$ cat src/rtl/irig_symbol_decoder.sv
`default_nettype none
// ============================================================================
// Module   : irig_symbol_decoder
// Purpose  : IRIG pulse-width symbol decoder with double-marker frame
//            alignment and carrier-loss detection. Sits between the raw IRIG
//            input pin and the time-code deserialiser.
// Ports    : clk, rst          - system clock, synchronous active-high reset
//            irig_in           - raw asynchronous IRIG DC-level input
//            sym_valid         - one-cycle pulse when a symbol is classified
//            sym               - 00 ZERO, 01 ONE, 10 MARK, 11 ERROR (held)
//            pulse_width       - measured high width in clk cycles (held)
//            bit_idx           - frame index of last symbol, valid while locked
//            frame_start       - one-cycle pulse for the index-0 marker
//            locked            - frame alignment held
//            frame_err         - one-cycle pulse when alignment is lost
//            carrier_lost      - no filtered rising edge for 2 bit periods
// Revision : 1.0 - initial release
// ============================================================================
module irig_symbol_decoder #(
    parameter int CLK_HZ     = 10000000,
    parameter int BIT_HZ     = 100,
    parameter int FILT_LEN   = 4,
    parameter int FRAME_BITS = 100,
    parameter int CNT_W      = 24
) (
    input  logic             clk,
    input  logic             rst,
    input  logic             irig_in,
    output logic             sym_valid,
    output logic [1:0]       sym,
    output logic [CNT_W-1:0] pulse_width,
    output logic [6:0]       bit_idx,
    output logic             frame_start,
    output logic             locked,
    output logic             frame_err,
    output logic             carrier_lost
);

    // Cycles per bit and classification thresholds (integer division).
    localparam int               c_P        = CLK_HZ / BIT_HZ;
    localparam logic [CNT_W-1:0] c_T_ZERO   = CNT_W'(c_P / 10);
    localparam logic [CNT_W-1:0] c_T_ONE    = CNT_W'((35 * c_P) / 100);
    localparam logic [CNT_W-1:0] c_T_MARK   = CNT_W'((65 * c_P) / 100);
    localparam logic [CNT_W-1:0] c_T_ERR    = CNT_W'((95 * c_P) / 100);
    localparam logic [CNT_W-1:0] c_TWO_P_M1 = CNT_W'(2 * c_P - 1);

    localparam logic [1:0] c_SYM_ZERO = 2'b00;
    localparam logic [1:0] c_SYM_ONE  = 2'b01;
    localparam logic [1:0] c_SYM_MARK = 2'b10;
    localparam logic [1:0] c_SYM_ERR  = 2'b11;

    localparam int             c_FC_W   = (FILT_LEN > 1) ? $clog2(FILT_LEN) : 1;
    localparam logic [c_FC_W-1:0] c_FC_MAX = c_FC_W'(FILT_LEN - 1);
    localparam logic [6:0]     c_LAST_IDX = 7'(FRAME_BITS - 1);

    typedef enum logic [1:0] {
        S_HUNT     = 2'd0,
        S_GOT_MARK = 2'd1,
        S_LOCKED   = 2'd2
    } state_t;

    logic              r_sync1;
    logic              r_sync2;
    logic              r_filt;
    logic              r_filt_d;
    logic [c_FC_W-1:0] r_fcnt;
    logic [CNT_W-1:0]  r_wcnt;
    logic [CNT_W-1:0]  r_ptmr;
    state_t            r_state;

    logic       w_rise;
    logic       w_fall;
    logic       w_cl_set;
    logic [1:0] w_class;
    logic [6:0] w_next_idx;
    logic       w_is_marker;
    logic       w_sym_ok;

    // ------------------------------------------------------------------------
    // Synchroniser and glitch filter. The filtered level only follows the
    // synchronised input after FILT_LEN consecutive differing cycles, so both
    // edges see the same latency and measured widths are preserved.
    // ------------------------------------------------------------------------
    always_ff @(posedge clk) begin
        if (rst) begin
            r_sync1  <= 1'b0;
            r_sync2  <= 1'b0;
            r_filt   <= 1'b0;
            r_filt_d <= 1'b0;
            r_fcnt   <= '0;
        end else begin
            r_sync1  <= irig_in;
            r_sync2  <= r_sync1;
            r_filt_d <= r_filt;
            if (r_sync2 != r_filt) begin
                if (r_fcnt == c_FC_MAX) begin
                    r_filt <= r_sync2;
                    r_fcnt <= '0;
                end else begin
                    r_fcnt <= r_fcnt + c_FC_W'(1);
                end
            end else begin
                r_fcnt <= '0;
            end
        end
    end

    // First filtered-high cycle / first filtered-low cycle after a pulse.
    assign w_rise = r_filt & ~r_filt_d;
    assign w_fall = ~r_filt & r_filt_d;

    // Timer reaches 2P on this edge with no rising edge to restart it.
    assign w_cl_set = ~w_rise & (r_ptmr == c_TWO_P_M1);

    // ------------------------------------------------------------------------
    // Width counter, period timer and carrier-loss flag.
    // ------------------------------------------------------------------------
    always_ff @(posedge clk) begin
        if (rst) begin
            r_wcnt       <= '0;
            r_ptmr       <= '0;
            carrier_lost <= 1'b0;
        end else begin
            if (w_rise) begin
                r_wcnt <= CNT_W'(1);
            end else if (r_filt && (r_wcnt != '1)) begin
                r_wcnt <= r_wcnt + CNT_W'(1);
            end

            if (w_rise) begin
                r_ptmr       <= '0;
                carrier_lost <= 1'b0;
            end else begin
                if (r_ptmr != '1) begin
                    r_ptmr <= r_ptmr + CNT_W'(1);
                end
                if (w_cl_set) begin
                    carrier_lost <= 1'b1;
                end
            end
        end
    end

    // ------------------------------------------------------------------------
    // Pulse classification against the tolerance windows.
    // ------------------------------------------------------------------------
    always_comb begin
        w_class = c_SYM_ERR;
        if (r_wcnt < c_T_ZERO) begin
            w_class = c_SYM_ERR;
        end else if (r_wcnt < c_T_ONE) begin
            w_class = c_SYM_ZERO;
        end else if (r_wcnt < c_T_MARK) begin
            w_class = c_SYM_ONE;
        end else if (r_wcnt < c_T_ERR) begin
            w_class = c_SYM_MARK;
        end else begin
            w_class = c_SYM_ERR;
        end
    end

    // Index the incoming symbol will occupy, and whether it must be a marker.
    assign w_next_idx  = (bit_idx == c_LAST_IDX) ? 7'd0 : bit_idx + 7'd1;
    assign w_is_marker = (w_next_idx == 7'd0) || ((w_next_idx % 7'd10) == 7'd9);
    assign w_sym_ok    = w_is_marker ? (w_class == c_SYM_MARK)
                                     : ((w_class == c_SYM_ZERO) || (w_class == c_SYM_ONE));

    // ------------------------------------------------------------------------
    // Symbol outputs and frame alignment state machine.
    // A carrier-loss assertion takes priority over any symbol-driven move.
    // ------------------------------------------------------------------------
    always_ff @(posedge clk) begin
        if (rst) begin
            r_state     <= S_HUNT;
            sym_valid   <= 1'b0;
            sym         <= 2'b00;
            pulse_width <= '0;
            bit_idx     <= 7'd0;
            frame_start <= 1'b0;
            locked      <= 1'b0;
            frame_err   <= 1'b0;
        end else begin
            sym_valid   <= 1'b0;
            frame_start <= 1'b0;
            frame_err   <= 1'b0;

            if (w_fall) begin
                sym_valid   <= 1'b1;
                sym         <= w_class;
                pulse_width <= r_wcnt;
            end

            if (w_cl_set) begin
                r_state <= S_HUNT;
                locked  <= 1'b0;
            end else if (w_fall) begin
                case (r_state)
                    S_HUNT: begin
                        if (w_class == c_SYM_MARK) begin
                            r_state <= S_GOT_MARK;
                        end
                    end
                    S_GOT_MARK: begin
                        if (w_class == c_SYM_MARK) begin
                            r_state     <= S_LOCKED;
                            locked      <= 1'b1;
                            bit_idx     <= 7'd0;
                            frame_start <= 1'b1;
                        end else begin
                            r_state <= S_HUNT;
                        end
                    end
                    S_LOCKED: begin
                        if (w_sym_ok) begin
                            bit_idx     <= w_next_idx;
                            frame_start <= (w_next_idx == 7'd0);
                        end else begin
                            frame_err <= 1'b1;
                            locked    <= 1'b0;
                            // A misplaced MARK may be the first of a new pair.
                            r_state   <= (w_class == c_SYM_MARK) ? S_GOT_MARK : S_HUNT;
                        end
                    end
                    default: begin
                        r_state <= S_HUNT;
                        locked  <= 1'b0;
                    end
                endcase
            end
        end
    end

endmodule
`default_nettype wire

$ cat config.mk
export PLATFORM = asap7
export DESIGN_NAME = irig_symbol_decoder
export DESIGN_NICKNAME = d
export VERILOG_FILES = /design/src/rtl/irig_symbol_decoder.sv
export SDC_FILE = /design/constraint.sdc
export NUM_CORES = 1
export LEC_CHECK = 0
export BUFFER_PORTS_ARGS = -buffer_cell BUFx2_ASAP7_75t_R
export CAP_MARGIN = 10
export CORE_UTILIZATION = 40
export CORNER = WC
export CTS_BUF_LIST = BUFx2_ASAP7_75t_R
export CTS_CLUSTER_DIAMETER = 15
export DETAILED_ROUTE_END_ITERATION = 7
export GPL_TIMING_DRIVEN = 0
export PLACE_DENSITY = 0.55
export REMOVE_ABC_BUFFERS = 1
export SKIP_CTS_REPAIR_TIMING = 1
export SLEW_MARGIN = 25
export SYNTH_ARGS = -nofsm -noshare
export SYNTH_HDL_FRONTEND = slang
export SYNTH_SLANG_ARGS = --single-unit
$ cat constraint.sdc
# times in ps, capacitances in fF
create_clock -name clk -period 730 [get_ports clk]
set_clock_uncertainty 20 [all_clocks]
set_input_delay 36.5 -clock clk [delete_from_list [all_inputs] [get_ports clk]]
set_output_delay 36.5 -clock clk [all_outputs]
set_load 2 [all_outputs]
# [Yosys cells after proc, flatten, opt, wreduce, memory -nomap -nowiden]
# Cells that the tools add are included.
[classes] n_addsub=4 mul=0 div=1 order_cmp=4 eq_ne=15 shifts=0 n_mux=24 n_bitwise=11 n_reduce_logical=17
[op_table] operator="24-bit by 1-bit adder with 24-bit output, second input constant" count=2
[op_table] operator="24-bit by 16-bit less-than comparator with 1-bit output, second input constant" count=2
[op_table] operator="24-bit inequality test, second input constant" count=2
[op_table] operator="24-bit by 18-bit equality test with 1-bit output, second input constant" count=1
[op_table] operator="24-bit by 14-bit less-than comparator with 1-bit output, second input constant" count=1
[op_table] operator="24-bit by 17-bit less-than comparator with 1-bit output, second input constant" count=1
[op_table] operator="7-bit two-way mux" count=3
[op_table] operator="7-bit case mux with 2 select lines" count=1
[op_table] operator="2-bit two-way mux" count=6
[op_table] operator="1-bit two-way mux" count=11
[op_table] operator="2-bit inequality test, second input constant" count=4
[op_table] operator="1-bit inverter" count=8
[op_table] operator="7-bit by 1-bit adder with 7-bit output, second input constant" count=1
[op_table] operator="7-bit by 4-bit equality test with 1-bit output, second input constant" count=1
[op_table] operator="7-bit equality test, second input constant" count=1
[op_table] operator="7-bit zero test" count=1
[op_table] operator="7-bit by 4-bit remainder unit with 7-bit output, second input constant" count=1
[op_table] operator="2-bit equality test, second input constant" count=3
[op_table] operator="2-bit case mux with 3 select lines" count=1
[op_table] operator="3-bit OR reduction" count=2
[op_table] operator="5-bit AND reduction" count=1
[op_table] operator="2-bit by 1-bit equality test with 1-bit output, second input constant" count=2
[op_table] operator="2-bit zero test" count=2
[op_table] operator="4-bit AND reduction" count=1
[op_table] operator="other kinds (12)" count=17
[totals] reg_bits=94 latch_bits=0 ram_bits=0 rom_bits=0 in_bits=3 output_inout_bits=38 wordCells=93 memories=0

# [Logic depth before layout (Yosys ltp)]
# Gate-level depths: netlist of run 1.
[depth] depth_word=10 ltp_mapped=13 mapped_depth_nobuf=10

# [Worst setup path after synthesis of run 1]
# No wires, ideal clock.
[synth_path] path_kind="register to register" start="reg r_wcnt[3]" end="reg r_wcnt[21]" setup_time_ps=7.9 arrival_time_ps=599.0 required_ps=702.1 slack_ps=103.1 stages_incl_launch_ff=11 path_buffers=1 synth_period_minus_slack_ps=626.9 cell_sequence="DFFHQNx1 -> OR3x1 -> OR5x1 -> OR4x1 -> OAI21x1 -> OR3x2 -> OR2x2 -> OR4x2 -> OAI21x1 -> OA211x2 -> BUFx6f"
[synth_between] elab_chain_cells=2 elab_cells_between_ends=3 cone_classes="1 x add/sub; 1 x eq/ne; 1 x reduce/logical"
[synth_lines] element="from (decl)" line="67" source="logic [CNT_W-1:0] r_wcnt;"
[synth_lines] element="from (signal assigned)" line="127" source="r_wcnt <= r_wcnt + CNT_W'(1);"
[synth_lines] element="branches (longest 2 deep; another with 24-bit by 1-bit adder with 24-bit output)"
# Parallel ways; which one is timed is not known.
# A chain may end at the register's enable or synchronous reset.

# [Worst setup path after layout of run 1]
[layout_path] start="reg bit_idx[0]" end="reg bit_idx[4]"
[layout_between] elab_chain_cells=8 elab_cells_between_ends=12 cone_classes="1 x add/sub; 1 x div; 3 x eq/ne; 4 x mux; 3 x reduce/logical"
[layout_lines] element="from (decl)" line="32" source="output logic [6:0] bit_idx,"
[layout_lines] element="from (signal assigned)" line="215" source="bit_idx <= w_next_idx;"
[layout_lines] element="7-bit by 1-bit adder with 7-bit output / 7-bit equality test (equally long branches)" line="163" source="assign w_next_idx = (bit_idx == c_LAST_IDX) ? 7'd0 : bit_idx + 7'd1;"
[layout_lines] element="7-bit two-way mux (*)" line="163"
[layout_lines] element="7-bit by 4-bit remainder unit with 7-bit output" line="164" source="assign w_is_marker = (w_next_idx == 7'd0) || ((w_next_idx % 7'd10) == 7'd9);"
[layout_lines] element="7-bit by 4-bit equality test with 1-bit output" line="164"
[layout_lines] element="1-bit logical OR" line="164"
[layout_lines] element="1-bit two-way mux" line="165" source="assign w_sym_ok = w_is_marker ? (w_class == c_SYM_MARK)"
[layout_lines] element="2-bit inequality test (no line)"
[layout_lines] element="5-bit AND reduction (no line)"
# Every way passes the cells marked *; elsewhere a longest branch is shown, timed or not. The select of a mux whose other input is x is not followed.

==> impl_summary.log, run 1 <==
[metrics] final critical-path required period: 702.2 ps
[metrics] synthesized area per cell: 0.1258 um2
[metrics] TritonCTS sink count: 94
[metrics] TritonCTS clock tree: built
[metrics] worst setup slack for register-to-register paths: 28 ps
[metrics] wire length of the first global-routing pass: 2025 um
[metrics] FF-to-FF path depth: 10
[metrics] total routing resource utilization after global routing: 6.341%
[metrics] startpoint of the worst setup timing path: bit_idx[0]$_SDFFE_PP0P_
[metrics] standard-cell rows: 49
[metrics] Critical Path Sink Type: flip-flop
[metrics] Clock Tree Root: BUFx2_ASAP7_75t_R
[metrics] effective utilization at floorplan: 40.69%
[metrics] highest net fanout along the worst path: 14
[metrics] post-detailed-routing wire length: 1248 um
[metrics] number of antenna-violating nets in the routed design: 0
[metrics] clock share of power: 29.3%
[metrics] number of buffer cells added on primary ports: 40
[metrics] die outline area: 237.9 um2
[metrics] RSZ-0062 raised after global routing: false
[metrics] routed via count: 4693
[metrics] count of endpoints failing hold in the final timing report: 0
[metrics] library cell with the largest summed area after synthesis: DFFHQNx1_ASAP7_75t_R
[metrics] required time at the worst-slack endpoint: 794 ps
[metrics] class of the most critical setup path: flip-flop to flip-flop
[metrics] Netlist cell types: 36
[metrics] dpl hpwl: 895.9 um
[metrics] main area contributors after synthesis: DFFHQNx1_ASAP7_75t_R (38%), OA211x2_ASAP7_75t_R (6.5%), NAND2x1_ASAP7_75t_R (5.6%), BUFx2_ASAP7_75t_R (5.2%), AND3x1_ASAP7_75t_R (4.9%)
[metrics] Switching Power: 41.83 uW
[metrics] die width: 15.43 um
[metrics] length of the first detailed-routing pass in iterations: 3
[metrics] FF-to-FF Start: bit_idx[0]$_SDFFE_PP0P_
[metrics] nets: 576
[metrics] pre-CTS setup slack: 27.44 ps
[metrics] fraction of final layout cells with drive strength greater than 1: 33.22%
[metrics] Yosys top cell area share: 38.02%
[metrics] final setup slack of the worst path: 27.85 ps
[metrics] fraction of synthesis flops using an asynchronous set or reset pin: 0%
[metrics] average via count per standard cell: 6.942
[metrics] clock buffer count from CTS: 9
[metrics] yosys warns: 1
[metrics] CTS clk-pin slew, worst paths: 69 ps
[metrics] internal power: 135.4 uW
[metrics] count of unresolved DRC violations after routing: 0
[metrics] RR Endpoint: bit_idx[4]$_SDFFE_PP0P_
[metrics] # setup viols final: 0
[metrics] sw frac: 23.47%
[metrics] post-synthesis sequential element count: 94
[metrics] Commonest cells post-synth: DFFHQNx1_ASAP7_75t_R (94), INVx1_ASAP7_75t_R (54), BUFx2_ASAP7_75t_R (51)
[metrics] pin count of the biggest net entering global routing: 22
[metrics] cell chain of the critical path: OR3x1 > OR5x1 > AND4x1 > OR5x1 > OA211x2 > OAI21x1 > AO21x2 > OAI21x1 > AOI21x1 > AO32x1
[metrics] final weighted congestion in routability-driven placement: 0.5516
[metrics] crit path launch type: flip-flop
[metrics] Max stage delay on crit path: 156 ps
[metrics] final core utilization: 42.64%
[metrics] highest ir drop seen on vdd: 0.0008330 V
[metrics] number of H-tree levels: 3
[metrics] run status: complete, no violations
[metrics] library cell contributing the largest single delay on the critical path: DFFHQNx1_ASAP7_75t_R
[metrics] clock latency at the later pin of the worst-skew pair: 106 ps
[metrics] number of instances in the synthesized netlist: 573
[metrics] slew at the pin closest to its max-slew limit: 191.6 ps
[metrics] type of the worst min-delay path: input port to flip-flop
[metrics] die height: 15.43 um
[metrics] post-synthesis cell area: 72.10 um2
[metrics] Area Growth Syn to Fin: 4.793%
[metrics] top flip-flop cell by instance count after synthesis: DFFHQNx1_ASAP7_75t_R
[metrics] Worst Path Arrival: 766 ps
[metrics] n_diodes: 0
[metrics] Static Leak: 1064 nW
[metrics] share of total power in combinational logic: 3.1%
[metrics] capturing element of the worst setup path: bit_idx[4]$_SDFFE_PP0P_
[metrics] reported max-cap violation count: 0
[metrics] post-synthesis sequential area ratio: 38.02%
[metrics] power density normalized to cell area: 2359 nW/um2
[metrics] post-detailed-route wirelength per cell: 1.846 um
[metrics] Post-Route Setup TNS: 0 ps
[metrics] First DRT Iteration DRCs: 163
[metrics] number of global-route vias before repair: 4270
[metrics] core outline area: 177.2 um2
[metrics] number of pins with negative max-slew slack in the final report: 0
[metrics] grt ovf: 0
[metrics] Slew Limit Headroom: 40.12%
[metrics] timing-limited maximum frequency: 1424 MHz
[metrics] Final period util: 96.19%
[metrics] Reg power frac: 67.6%
[metrics] most used standard cell by instance count after synthesis: DFFHQNx1_ASAP7_75t_R
[metrics] number of top-level pins: 41
[metrics] clock buffer depth: 2
[power groups by stage]
stage | combinational, mW | clock [mW] | sequential (mW)
after CTS | 0.00508 | 0.0539 | 0.121
after global routing | 0.00584 | 0.0573 | 0.121
after detailed placement | 0.00509 | 0 | 0.126
after global placement | 0.00429 | 0 | 0.126
final | 0.00556 | 0.0522 | 0.120
after floorplan | 0.00323 | 0 | 0.126
[flip-flops by register name (all words and copies together) (netlist names), 2 cells and up]
signal / flops
bit_idx: 7
pulse_width: 24
r_fcnt: 2
r_ptmr: 24
r_state: 2
r_wcnt: 24
sym: 2
[layer usage]
| metal | up-vias | wire length (um) | track usage, % |
|---|---|---|---|
| M1 | 1945 | - | - |
| M2 | 2565 | 579 | 15.63 |
| M3 | 151 | 568 | 11.54 |
| M4 | 32 | 70 | 2.380 |
| M5 | 0 | 30 | 1.491 |
| M6 | 0 | 0 | 0 |
| M7 | - | 0 | 0 |
[worst max-delay path, delay by kind of cell, from the launching register on]
kind | cells | cell delay [ps]
compound gates | 6 | 239
simple gates | 4 | 264
flops | 1 | 156
[worst min path at each step]
stage | start | to | depth (start not counted)
floorplan | rst | r_wcnt[0]$_SDFFE_PP0P_ | 1
global placement | irig_in | r_sync1$_SDFF_PP0_ | 2
detailed placement | irig_in | r_sync1$_SDFF_PP0_ | 2
CTS | irig_in | r_sync1$_SDFF_PP0_ | 2
global route | rst | r_state[0]$_SDFFE_PP0P_ | 5
finish | rst | r_state[0]$_SDFFE_PP0P_ | 5
[final cells by class]
class | instances | area (um2)
fillers | 907 | 101.6
multi-input cells | 356 | 37.00
flip-flops and latches | 94 | 27.43
repair buffers | 54 | 4.549
well taps | 98 | 2.858
inverters | 58 | 2.610
clock buffers | 11 | 0.8019
clock inverters | 5 | 0.3062
[stage by stage]
stage | std cells | hold WS [ps] | cell area, um2 | total power [mW]
after floorplan | 508 | 7.822 | 67.01 | 0.1288
after global placement | 646 | 53.40 | 72.78 | 0.1299
after detailed placement | 652 | 53.92 | 73.85 | 0.1307
after CTS | 668 | -78.42 | 74.96 | 0.1795
after global routing | 676 | 0.3932 | 75.55 | 0.1838
final | 676 | 12.22 | 75.55 | 0.1783
[cell families (layout without fill, tap and decap cells)]
logic type             Yosys count  count (layout)  synth area share [%]
AND/OR/NAND/NOR                227             227                 29.40
XOR/XNOR                        22              22                 4.954
AO/OA/AOI/OAI                  107             107                 16.97
flip-flops                      94              94                 38.02
buffers and inverters          123             128                 10.66
[placed cells by master, fill, tap and decap left out, drive strengths merged, types with 14 or more instances in the layout]
cell type | synthesis | layout
NAND2 | 46 | 46
AND2 | 27 | 27
OA211 | 40 | 40
NOR2 | 16 | 16
DFFHQN | 94 | 94
BUF | 65 | 65
INV | 58 | 63
AND3 | 40 | 40
AO21 | 17 | 17
OAI21 | 21 | 21
AND4 | 14 | 14
OR3 | 35 | 35
OR4 | 19 | 19
(Power assumes the default switching activity.)
==> run 2, diff against run 1 <==
Settings changed: CORE_ASPECT_RATIO from default to 1.25.
==> run 2 against run 1 <==
Net effect: final cell count grew 2.1%; wire length grew 0.64%; critical path depth is the same; worst hold slack gained 15 ps.
==> impl_summary.log, run 2 (same netlist as run 1, synthesis figures left out) <==
[metrics] die width: 14.01 um (was 15.43 um)
[metrics] Switching Power: 43.76 uW (was 41.83 uW)
[metrics] number of buffer cells added on primary ports: 40 (unchanged)
[metrics] Clock Tree Root: BUFx2_ASAP7_75t_R (unchanged)
[metrics] Worst Path Arrival: 762 ps (was 766 ps)
[metrics] power density normalized to cell area: 2362 nW/um2 (was 2359 nW/um2)
[metrics] Final period util: 95.69% (was 96.19%)
[metrics] run status: complete, no violations (unchanged)
[metrics] clock latency at the later pin of the worst-skew pair: 107 ps (was 106 ps)
[metrics] share of total power in combinational logic: 3.2% (was 3.1%)
[metrics] dpl hpwl: 902.5 um (was 895.9 um)
[metrics] highest-count cells in the layout ignoring fill and taps: DFFHQNx1_ASAP7_75t_R (92), BUFx2_ASAP7_75t_R (58), INVx1_ASAP7_75t_R (53) (was DFFHQNx1_ASAP7_75t_R (93), BUFx2_ASAP7_75t_R (59), INVx1_ASAP7_75t_R (53))
[metrics] Static Leak: 1069 nW (was 1064 nW)
[metrics] Slew Limit Headroom: 40.42% (was 40.12%)
[metrics] core outline area: 177.2 um2 (about the same)
[metrics] final critical-path required period: 698.6 ps (was 702.2 ps)
[metrics] Critical Path Sink Type: flip-flop (unchanged)
[metrics] reported max-cap violation count: 0 (unchanged)
[metrics] class of the most critical setup path: flip-flop to flip-flop (unchanged)
[metrics] Reg power frac: 67.0% (was 67.6%)
[metrics] clock share of power: 29.8% (was 29.3%)
[metrics] number of global-route vias before repair: 4412 (was 4270)
[metrics] cell total after placement: 662 (was 652)
[metrics] nets: 578 (was 576)
[metrics] count of unresolved DRC violations after routing: 0 (unchanged)
[metrics] CTS clk-pin slew, worst paths: 72 ps (was 69 ps)
[metrics] library cell contributing the largest single delay on the critical path: DFFHQNx2_ASAP7_75t_R (was DFFHQNx1_ASAP7_75t_R)
[metrics] post-detailed-routing wire length: 1256 um (was 1248 um)
[metrics] slew at the pin closest to its max-slew limit: 190.6 ps (was 191.6 ps)
[metrics] n_diodes: 0 (unchanged)
[metrics] total routing resource utilization after global routing: 6.655% (was 6.341%)
[metrics] number of H-tree levels: 3 (unchanged)
[metrics] clock buffer depth: 2 (unchanged)
[metrics] cell chain of the critical path: OR3x1 > OR5x1 > AND4x1 > OR5x1 > OA211x2 > OAI21x1 > AO21x2 > OAI21x1 > AOI21x1 > AO32x1 (unchanged)
[metrics] length of the first detailed-routing pass in iterations: 4 (was 3)
[metrics] crit path launch type: flip-flop (unchanged)
[metrics] effective utilization at floorplan: 40.68% (was 40.69%)
[metrics] number of top-level pins: 41 (unchanged)
[metrics] # setup viols final: 0 (unchanged)
[metrics] timing-limited maximum frequency: 1432 MHz (was 1424 MHz)
[metrics] highest ir drop seen on vdd: 0.0007510 V (was 0.0008330 V)
[metrics] highest net fanout along the worst path: 14 (unchanged)
[metrics] commonest non-fill, non-tap cell in the layout: DFFHQNx1_ASAP7_75t_R (unchanged)
[metrics] grt ovf: 0 (unchanged)
[metrics] clock buffer count from CTS: 9 (unchanged)
[metrics] TritonCTS clock tree: built (unchanged)
[metrics] final weighted congestion in routability-driven placement: 0.5267 (was 0.5516)
[metrics] sw frac: 24.32% (was 23.47%)
[metrics] total area of multi-input combinational cells: 37.00 um2 (unchanged)
[metrics] Post-Route Setup TNS: 0 ps (unchanged)
[metrics] post-detailed-route wirelength per cell: 1.820 um (was 1.846 um)
[metrics] filler cell count: 924 (was 907)
[metrics] pin count of the biggest net entering global routing: 46 (was 22)
[metrics] Area Growth Syn to Fin: 5.662% (was 4.793%)
[metrics] RSZ-0062 raised after global routing: false (unchanged)
[metrics] average via count per standard cell: 6.759 (was 6.942)
[metrics] worst setup slack for register-to-register paths: 31 ps (was 28 ps)
[metrics] routed via count: 4664 (was 4693)
[metrics] First DRT Iteration DRCs: 134 (was 163)
[metrics] wire length of the first global-routing pass: 2057 um (was 2025 um)
[metrics] die height: 17.01 um (was 15.43 um)
[metrics] number of pins with negative max-slew slack in the final report: 0 (unchanged)
[metrics] die outline area: 238.3 um2 (was 237.9 um2)
[metrics] standard-cell rows: 55 (was 49)
[metrics] combined buffer and inverter count along the critical path: 0 (unchanged)
[metrics] number of antenna-violating nets in the routed design: 0 (unchanged)
[metrics] registers with the highest flip-flop counts: pulse_width x24, r_ptmr x24, r_wcnt x24 (unchanged)
[metrics] top cell family by delay on the critical path: simple AND/OR/NAND/NOR gates (unchanged)
[metrics] filler-free cell count of the finished design: 690 (was 676)
[metrics] internal power: 135.1 uW (was 135.4 uW)
[metrics] type of the worst min-delay path: input port to flip-flop (unchanged)
[metrics] Sequential Area: 27.44 um2 (was 27.43 um2)
[metrics] fraction of final layout cells with drive strength greater than 1: 33.62% (was 33.22%)
[metrics] count of endpoints failing hold in the final timing report: 0 (unchanged)
[metrics] Max stage delay on crit path: 152 ps (was 156 ps)
[metrics] TritonCTS sink count: 94 (unchanged)
[metrics] required time at the worst-slack endpoint: 793 ps (was 794 ps)
[run 2: cell types whose count changed in the layout (fill, tap and decap cells not counted)]
cell                  delta
INVx2_ASAP7_75t_R        -1
INVx3_ASAP7_75t_R        +2
BUFx2_ASAP7_75t_R        -1
BUFx6f_ASAP7_75t_R       +1
DFFHQNx2_ASAP7_75t_R     +1
INVx5_ASAP7_75t_R        +1
DFFHQNx1_ASAP7_75t_R     -1
[run 2: worst paths after layout]
| check | startpoint | endpoint | cells past startpoint |
|---|---|---|---|
| worst max-delay path | bit_idx[0]$_SDFFE_PP0P_ | bit_idx[4]$_SDFFE_PP0P_ | 10 |
| worst min-delay path | rst | r_state[0]$_SDFFE_PP0P_ | 6 |
| worst max register to register | bit_idx[0]$_SDFFE_PP0P_ | bit_idx[4]$_SDFFE_PP0P_ | 10 |
| worst min register to register | r_sync1$_SDFF_PP0_ | r_sync2$_SDFF_PP0_ | 1 |
[run 2: metrics by stage]
step / power (mW) / utilization, % / setup slack [ps] / cell area (um2) / hold slack [ps]
final: 0.1800 / 42.99 / 31.45 / 76.18 / 27.46
after global routing: 0.1863 / 42.99 / 8.256 / 76.18 / 19.57
after CTS: 0.1811 / 42.35 / 18.91 / 75.06 / -78.77
after global placement: 0.1299 / 41.27 / 32.37 / 73.13 / 52.27
after detailed placement: 0.1304 / 41.70 / 31.60 / 73.91 / 52.39
after floorplan: 0.1288 / - / 80.12 / 67.01 / 7.822
[run 2: power groups by stage]
stage / Sequential [mW] / Combinational [mW] / Clock [mW]
finish: 0.121 / 0.00580 / 0.0536
detailed placement: 0.126 / 0.00477 / 0
global placement: 0.126 / 0.00431 / 0
global route: 0.121 / 0.00613 / 0.0594
floorplan: 0.126 / 0.00323 / 0
CTS: 0.121 / 0.00478 / 0.0557
[run 2: layer usage]
layer	GRT usage, %	wire [um]
M4	1.596	66
M7	0	0
M6	0	0
M3	13.22	615
M2	15.20	538
M5	2.530	35
[run 2: worst reg2reg max path: stages (launching register included)]
cell,delay [ps]
DFFHQNx2_ASAP7_75t_R,152
OR3x1_ASAP7_75t_R,74
OR5x1_ASAP7_75t_R,76
AND4x1_ASAP7_75t_R,45
OR5x1_ASAP7_75t_R,65
OA211x2_ASAP7_75t_R,57
OAI21x1_ASAP7_75t_R,27
AO21x2_ASAP7_75t_R,40
OAI21x1_ASAP7_75t_R,27
AOI21x1_ASAP7_75t_R,46
AO32x1_ASAP7_75t_R,48
[run 2: layout make-up]
cell class | instances | area share (%)
sequential | 94 | 36.02
multi-input combinational | 356 | 48.57
timing repair buffer | 56 | 6.258
clock inverter | 7 | 0.6507
tap | 110 | 4.211
inverter | 58 | 3.426
clock buffer | 9 | 0.8612
==> run 3, diff against run 2 <==
Settings changed: CTS_BUF_LIST BUFx2_ASAP7_75t_R to BUFx8_ASAP7_75t_R, CTS_CLUSTER_DIAMETER 15 to 20.
==> run 3 against run 2 <==
Net effect: combinational power is 6.2% lower; first-iteration DRC count rose by 13%; highest routed layer unchanged; design area rose by 0.77%; clock-buffer cell count increased by 1; critical path type unchanged; register-to-register slack hardly changed; worst setup slack improved by 0.44 ps; largest power group unchanged; clock power increased by 51%; critical path depth stayed put; core utilization grew 0.33 points.
==> impl_summary.log, run 3 (same netlist as run 1, synthesis figures left out) <==
[metrics] number of global-route vias before repair: 4424 (was 4412)
[metrics] class of the most critical setup path: flip-flop to flip-flop (unchanged)
[metrics] commonest non-fill, non-tap cell in the layout: DFFHQNx1_ASAP7_75t_R (unchanged)
[metrics] dpl hpwl: 902.5 um (unchanged)
[metrics] FF-to-FF path depth: 10 (unchanged)
[metrics] clock latency at the later pin of the worst-skew pair: 78 ps (was 107 ps)
[metrics] TritonCTS clock tree: built (unchanged)
[metrics] slew at the pin closest to its max-slew limit: 190.7 ps (was 190.6 ps)
[metrics] highest-count cells in the layout ignoring fill and taps: DFFHQNx1_ASAP7_75t_R (93), INVx1_ASAP7_75t_R (53), NAND2x1_ASAP7_75t_R (46) (was DFFHQNx1_ASAP7_75t_R (92), BUFx2_ASAP7_75t_R (58), INVx1_ASAP7_75t_R (53))
[metrics] run status: complete, no violations (unchanged)
[metrics] First DRT Iteration DRCs: 151 (was 134)
[metrics] die width: 14.01 um (unchanged)
[metrics] top cell family by delay on the critical path: simple AND/OR/NAND/NOR gates (unchanged)
[metrics] number of top-level pins: 41 (unchanged)
[metrics] filler cell count: 916 (was 924)
[metrics] highest ir drop seen on vdd: 0.0008547 V (was 0.0007510 V)
[metrics] number of H-tree levels: 3 (unchanged)
[metrics] RR Endpoint: bit_idx[4]$_SDFFE_PP0P_ (unchanged)
[metrics] worst hold path stage count: 3 (was 6)
[metrics] reported max-cap violation count: 0 (unchanged)
[metrics] M3 routed WL: 611 um (was 615 um)
[metrics] Worst Path Arrival: 734 ps (was 762 ps)
[metrics] number of buffer cells added on primary ports: 40 (unchanged)
[metrics] post-detailed-routing wire length: 1245 um (was 1256 um)
[metrics] M4 WL post-DR: 63 um (was 66 um)
[metrics] total routing resource utilization after global routing: 6.599% (was 6.655%)
[metrics] routed via count: 4668 (was 4664)
[metrics] post-detailed-route wirelength per cell: 1.820 um (about the same)
[metrics] worst setup slack for register-to-register paths: 32 ps (was 31 ps)
[metrics] Critical Path Sink Type: flip-flop (unchanged)
[metrics] clock buffer count from CTS: 9 (unchanged)
[metrics] nets: 572 (was 578)
[metrics] final weighted congestion in routability-driven placement: 0.5267 (unchanged)
[metrics] required time at the worst-slack endpoint: 766 ps (was 793 ps)
[metrics] highest net fanout along the worst path: 14 (unchanged)
[metrics] average via count per standard cell: 6.825 (was 6.759)
[metrics] RSZ-0062 raised after global routing: false (unchanged)
[metrics] TritonCTS sink count: 94 (unchanged)
[metrics] Static Leak: 1085 nW (was 1069 nW)
[metrics] Post-Route Setup TNS: 0 ps (unchanged)
[metrics] crit path launch type: flip-flop (unchanged)
[metrics] core outline area: 177.2 um2 (unchanged)
[metrics] type of the worst min-delay path: input port to flip-flop (unchanged)
[metrics] combined buffer and inverter count along the critical path: 0 (unchanged)
[metrics] cell total after placement: 662 (unchanged)
[metrics] number of antenna-violating nets in the routed design: 0 (unchanged)
[metrics] Hold Path Sink: r_wcnt[0]$_SDFFE_PP0P_ (was r_state[0]$_SDFFE_PP0P_)
[metrics] Clock Tree Root: BUFx8_ASAP7_75t_R (was BUFx2_ASAP7_75t_R)
[metrics] die outline area: 238.3 um2 (unchanged)
[metrics] Area Growth Syn to Fin: 6.471% (was 5.662%)
[metrics] n_diodes: 0 (unchanged)
[metrics] Final period util: 95.63% (was 95.69%)
[metrics] die height: 17.01 um (unchanged)
[metrics] library cell contributing the largest single delay on the critical path: DFFHQNx1_ASAP7_75t_R (was DFFHQNx2_ASAP7_75t_R)
[metrics] final critical-path required period: 698.1 ps (was 698.6 ps)
[metrics] standard-cell rows: 55 (unchanged)
[metrics] Slew Limit Headroom: 40.41% (was 40.42%)
[metrics] pin count of the biggest net entering global routing: 46 (unchanged)
[metrics] startpoint of the most critical hold path: rst (unchanged)
[metrics] M2 WL: 537 um (was 538 um)
[metrics] fraction of final layout cells with drive strength greater than 1: 32.75% (was 33.62%)
[metrics] count of endpoints failing hold in the final timing report: 0 (unchanged)
[metrics] count of unresolved DRC violations after routing: 0 (unchanged)
[metrics] filler-free cell count of the finished design: 684 (was 690)
[metrics] FF-to-FF Start: bit_idx[0]$_SDFFE_PP0P_ (unchanged)
[metrics] number of pins with negative max-slew slack in the final report: 0 (unchanged)
[metrics] effective utilization at floorplan: 40.68% (unchanged)
[metrics] power density normalized to cell area: 2704 nW/um2 (was 2362 nW/um2)
[metrics] wire length of the first global-routing pass: 2054 um (was 2057 um)
[metrics] Max stage delay on crit path: 145 ps (was 152 ps)
[metrics] length of the first detailed-routing pass in iterations: 4 (unchanged)
[metrics] timing-limited maximum frequency: 1432 MHz (about the same)
[metrics] registers with the highest flip-flop counts: pulse_width x24, r_ptmr x24, r_wcnt x24 (unchanged)
[metrics] grt ovf: 0 (unchanged)
[metrics] cell chain of the critical path: OR3x1 > OR5x1 > AND4x1 > OR5x1 > OA211x2 > OAI21x1 > AO21x2 > OAI21x1 > AOI21x1 > AO32x1 (unchanged)
[metrics] Sequential Area: 27.43 um2 (was 27.44 um2)
[metrics] # setup viols final: 0 (unchanged)
[metrics] clock buffer depth: 2 (unchanged)
[metrics] CTS clk-pin slew, worst paths: 28 ps (was 72 ps)
[metrics] total area of multi-input combinational cells: 37.00 um2 (unchanged)
run 3: changes by cell type in the layout (fill, tap and decap cells not counted), sizes merged:
| cell | delta |
|---|---|
| INV | -1 |
| BUF | -5 |
run 3: metrics by stage:
stage | hold slack, ps | worst slack (ps) | area (um2) | utilization, % | power (mW)
after floorplan | 7.822 | 80.12 | 67.01 | - | 0.1288
after global placement | 52.27 | 32.37 | 73.13 | 41.27 | 0.1299
after detailed placement | 52.39 | 31.60 | 73.91 | 41.70 | 0.1304
after CTS | -35.78 | 29.98 | 76.09 | 42.94 | 0.2088
after global routing | 8.348 | 10.03 | 76.76 | 43.32 | 0.2134
final | 7.466 | 31.89 | 76.76 | 43.32 | 0.2075
run 3: metal layers:
layer | GRT usage (%) | up-vias | part of all wire, %
M5 | 2.163 | 0 | 2.6
M3 | 13.27 | 162 | 49
M6 | 0 | 0 | 0
M4 | 1.596 | 37 | 5.1
M2 | 15.17 | 2533 | 43
M7 | 0 | - | 0
M1 | - | 1936 | -
run 3: how the worst max path moves through the flow:
stage / startpoint / to / slack, ps / depth (start not counted)
after CTS: bit_idx[2]$_SDFFE_PP0P_ / bit_idx[0]$_SDFFE_PP0P_ / 30 / 10
after floorplan: bit_idx[2]$_SDFFE_PP0P_ / bit_idx[2]$_SDFFE_PP0P_ / 80 / 10
after global routing: bit_idx[0]$_SDFFE_PP0P_ / bit_idx[4]$_SDFFE_PP0P_ / 10 / 10
final: bit_idx[0]$_SDFFE_PP0P_ / bit_idx[4]$_SDFFE_PP0P_ / 32 / 10
after global placement: bit_idx[2]$_SDFFE_PP0P_ / bit_idx[0]$_SDFFE_PP0P_ / 32 / 10
after detailed placement: bit_idx[2]$_SDFFE_PP0P_ / bit_idx[4]$_SDFFE_PP0P_ / 32 / 10
run 3: area by class of cell:
class	count	share of cell area, %
multi-input cells	356	48.21
repair buffers	50	5.641
clock inverters	6	0.5698
clock buffers	10	2.279
inverters	58	3.400
flip-flops and latches	94	35.73
well taps	110	4.179
run 3: worst register-to-register path: stages (launching register included):
cell and delay, ps:
DFFHQNx1_ASAP7_75t_R 145, OR3x1_ASAP7_75t_R 81, OR5x1_ASAP7_75t_R 76, AND4x1_ASAP7_75t_R 45
OR5x1_ASAP7_75t_R 65, OA211x2_ASAP7_75t_R 57, OAI21x1_ASAP7_75t_R 27, AO21x2_ASAP7_75t_R 40
OAI21x1_ASAP7_75t_R 27, AOI21x1_ASAP7_75t_R 46, AO32x1_ASAP7_75t_R 48
run 3: power by group:
part	internal [mW]	total [mW]	leakage (nW)	switching, mW
combinational	0.00210	0.00544	808	0.00253
clock	0.0390	0.0809	39.4	0.0419
sequential	0.120	0.121	237	0.000512
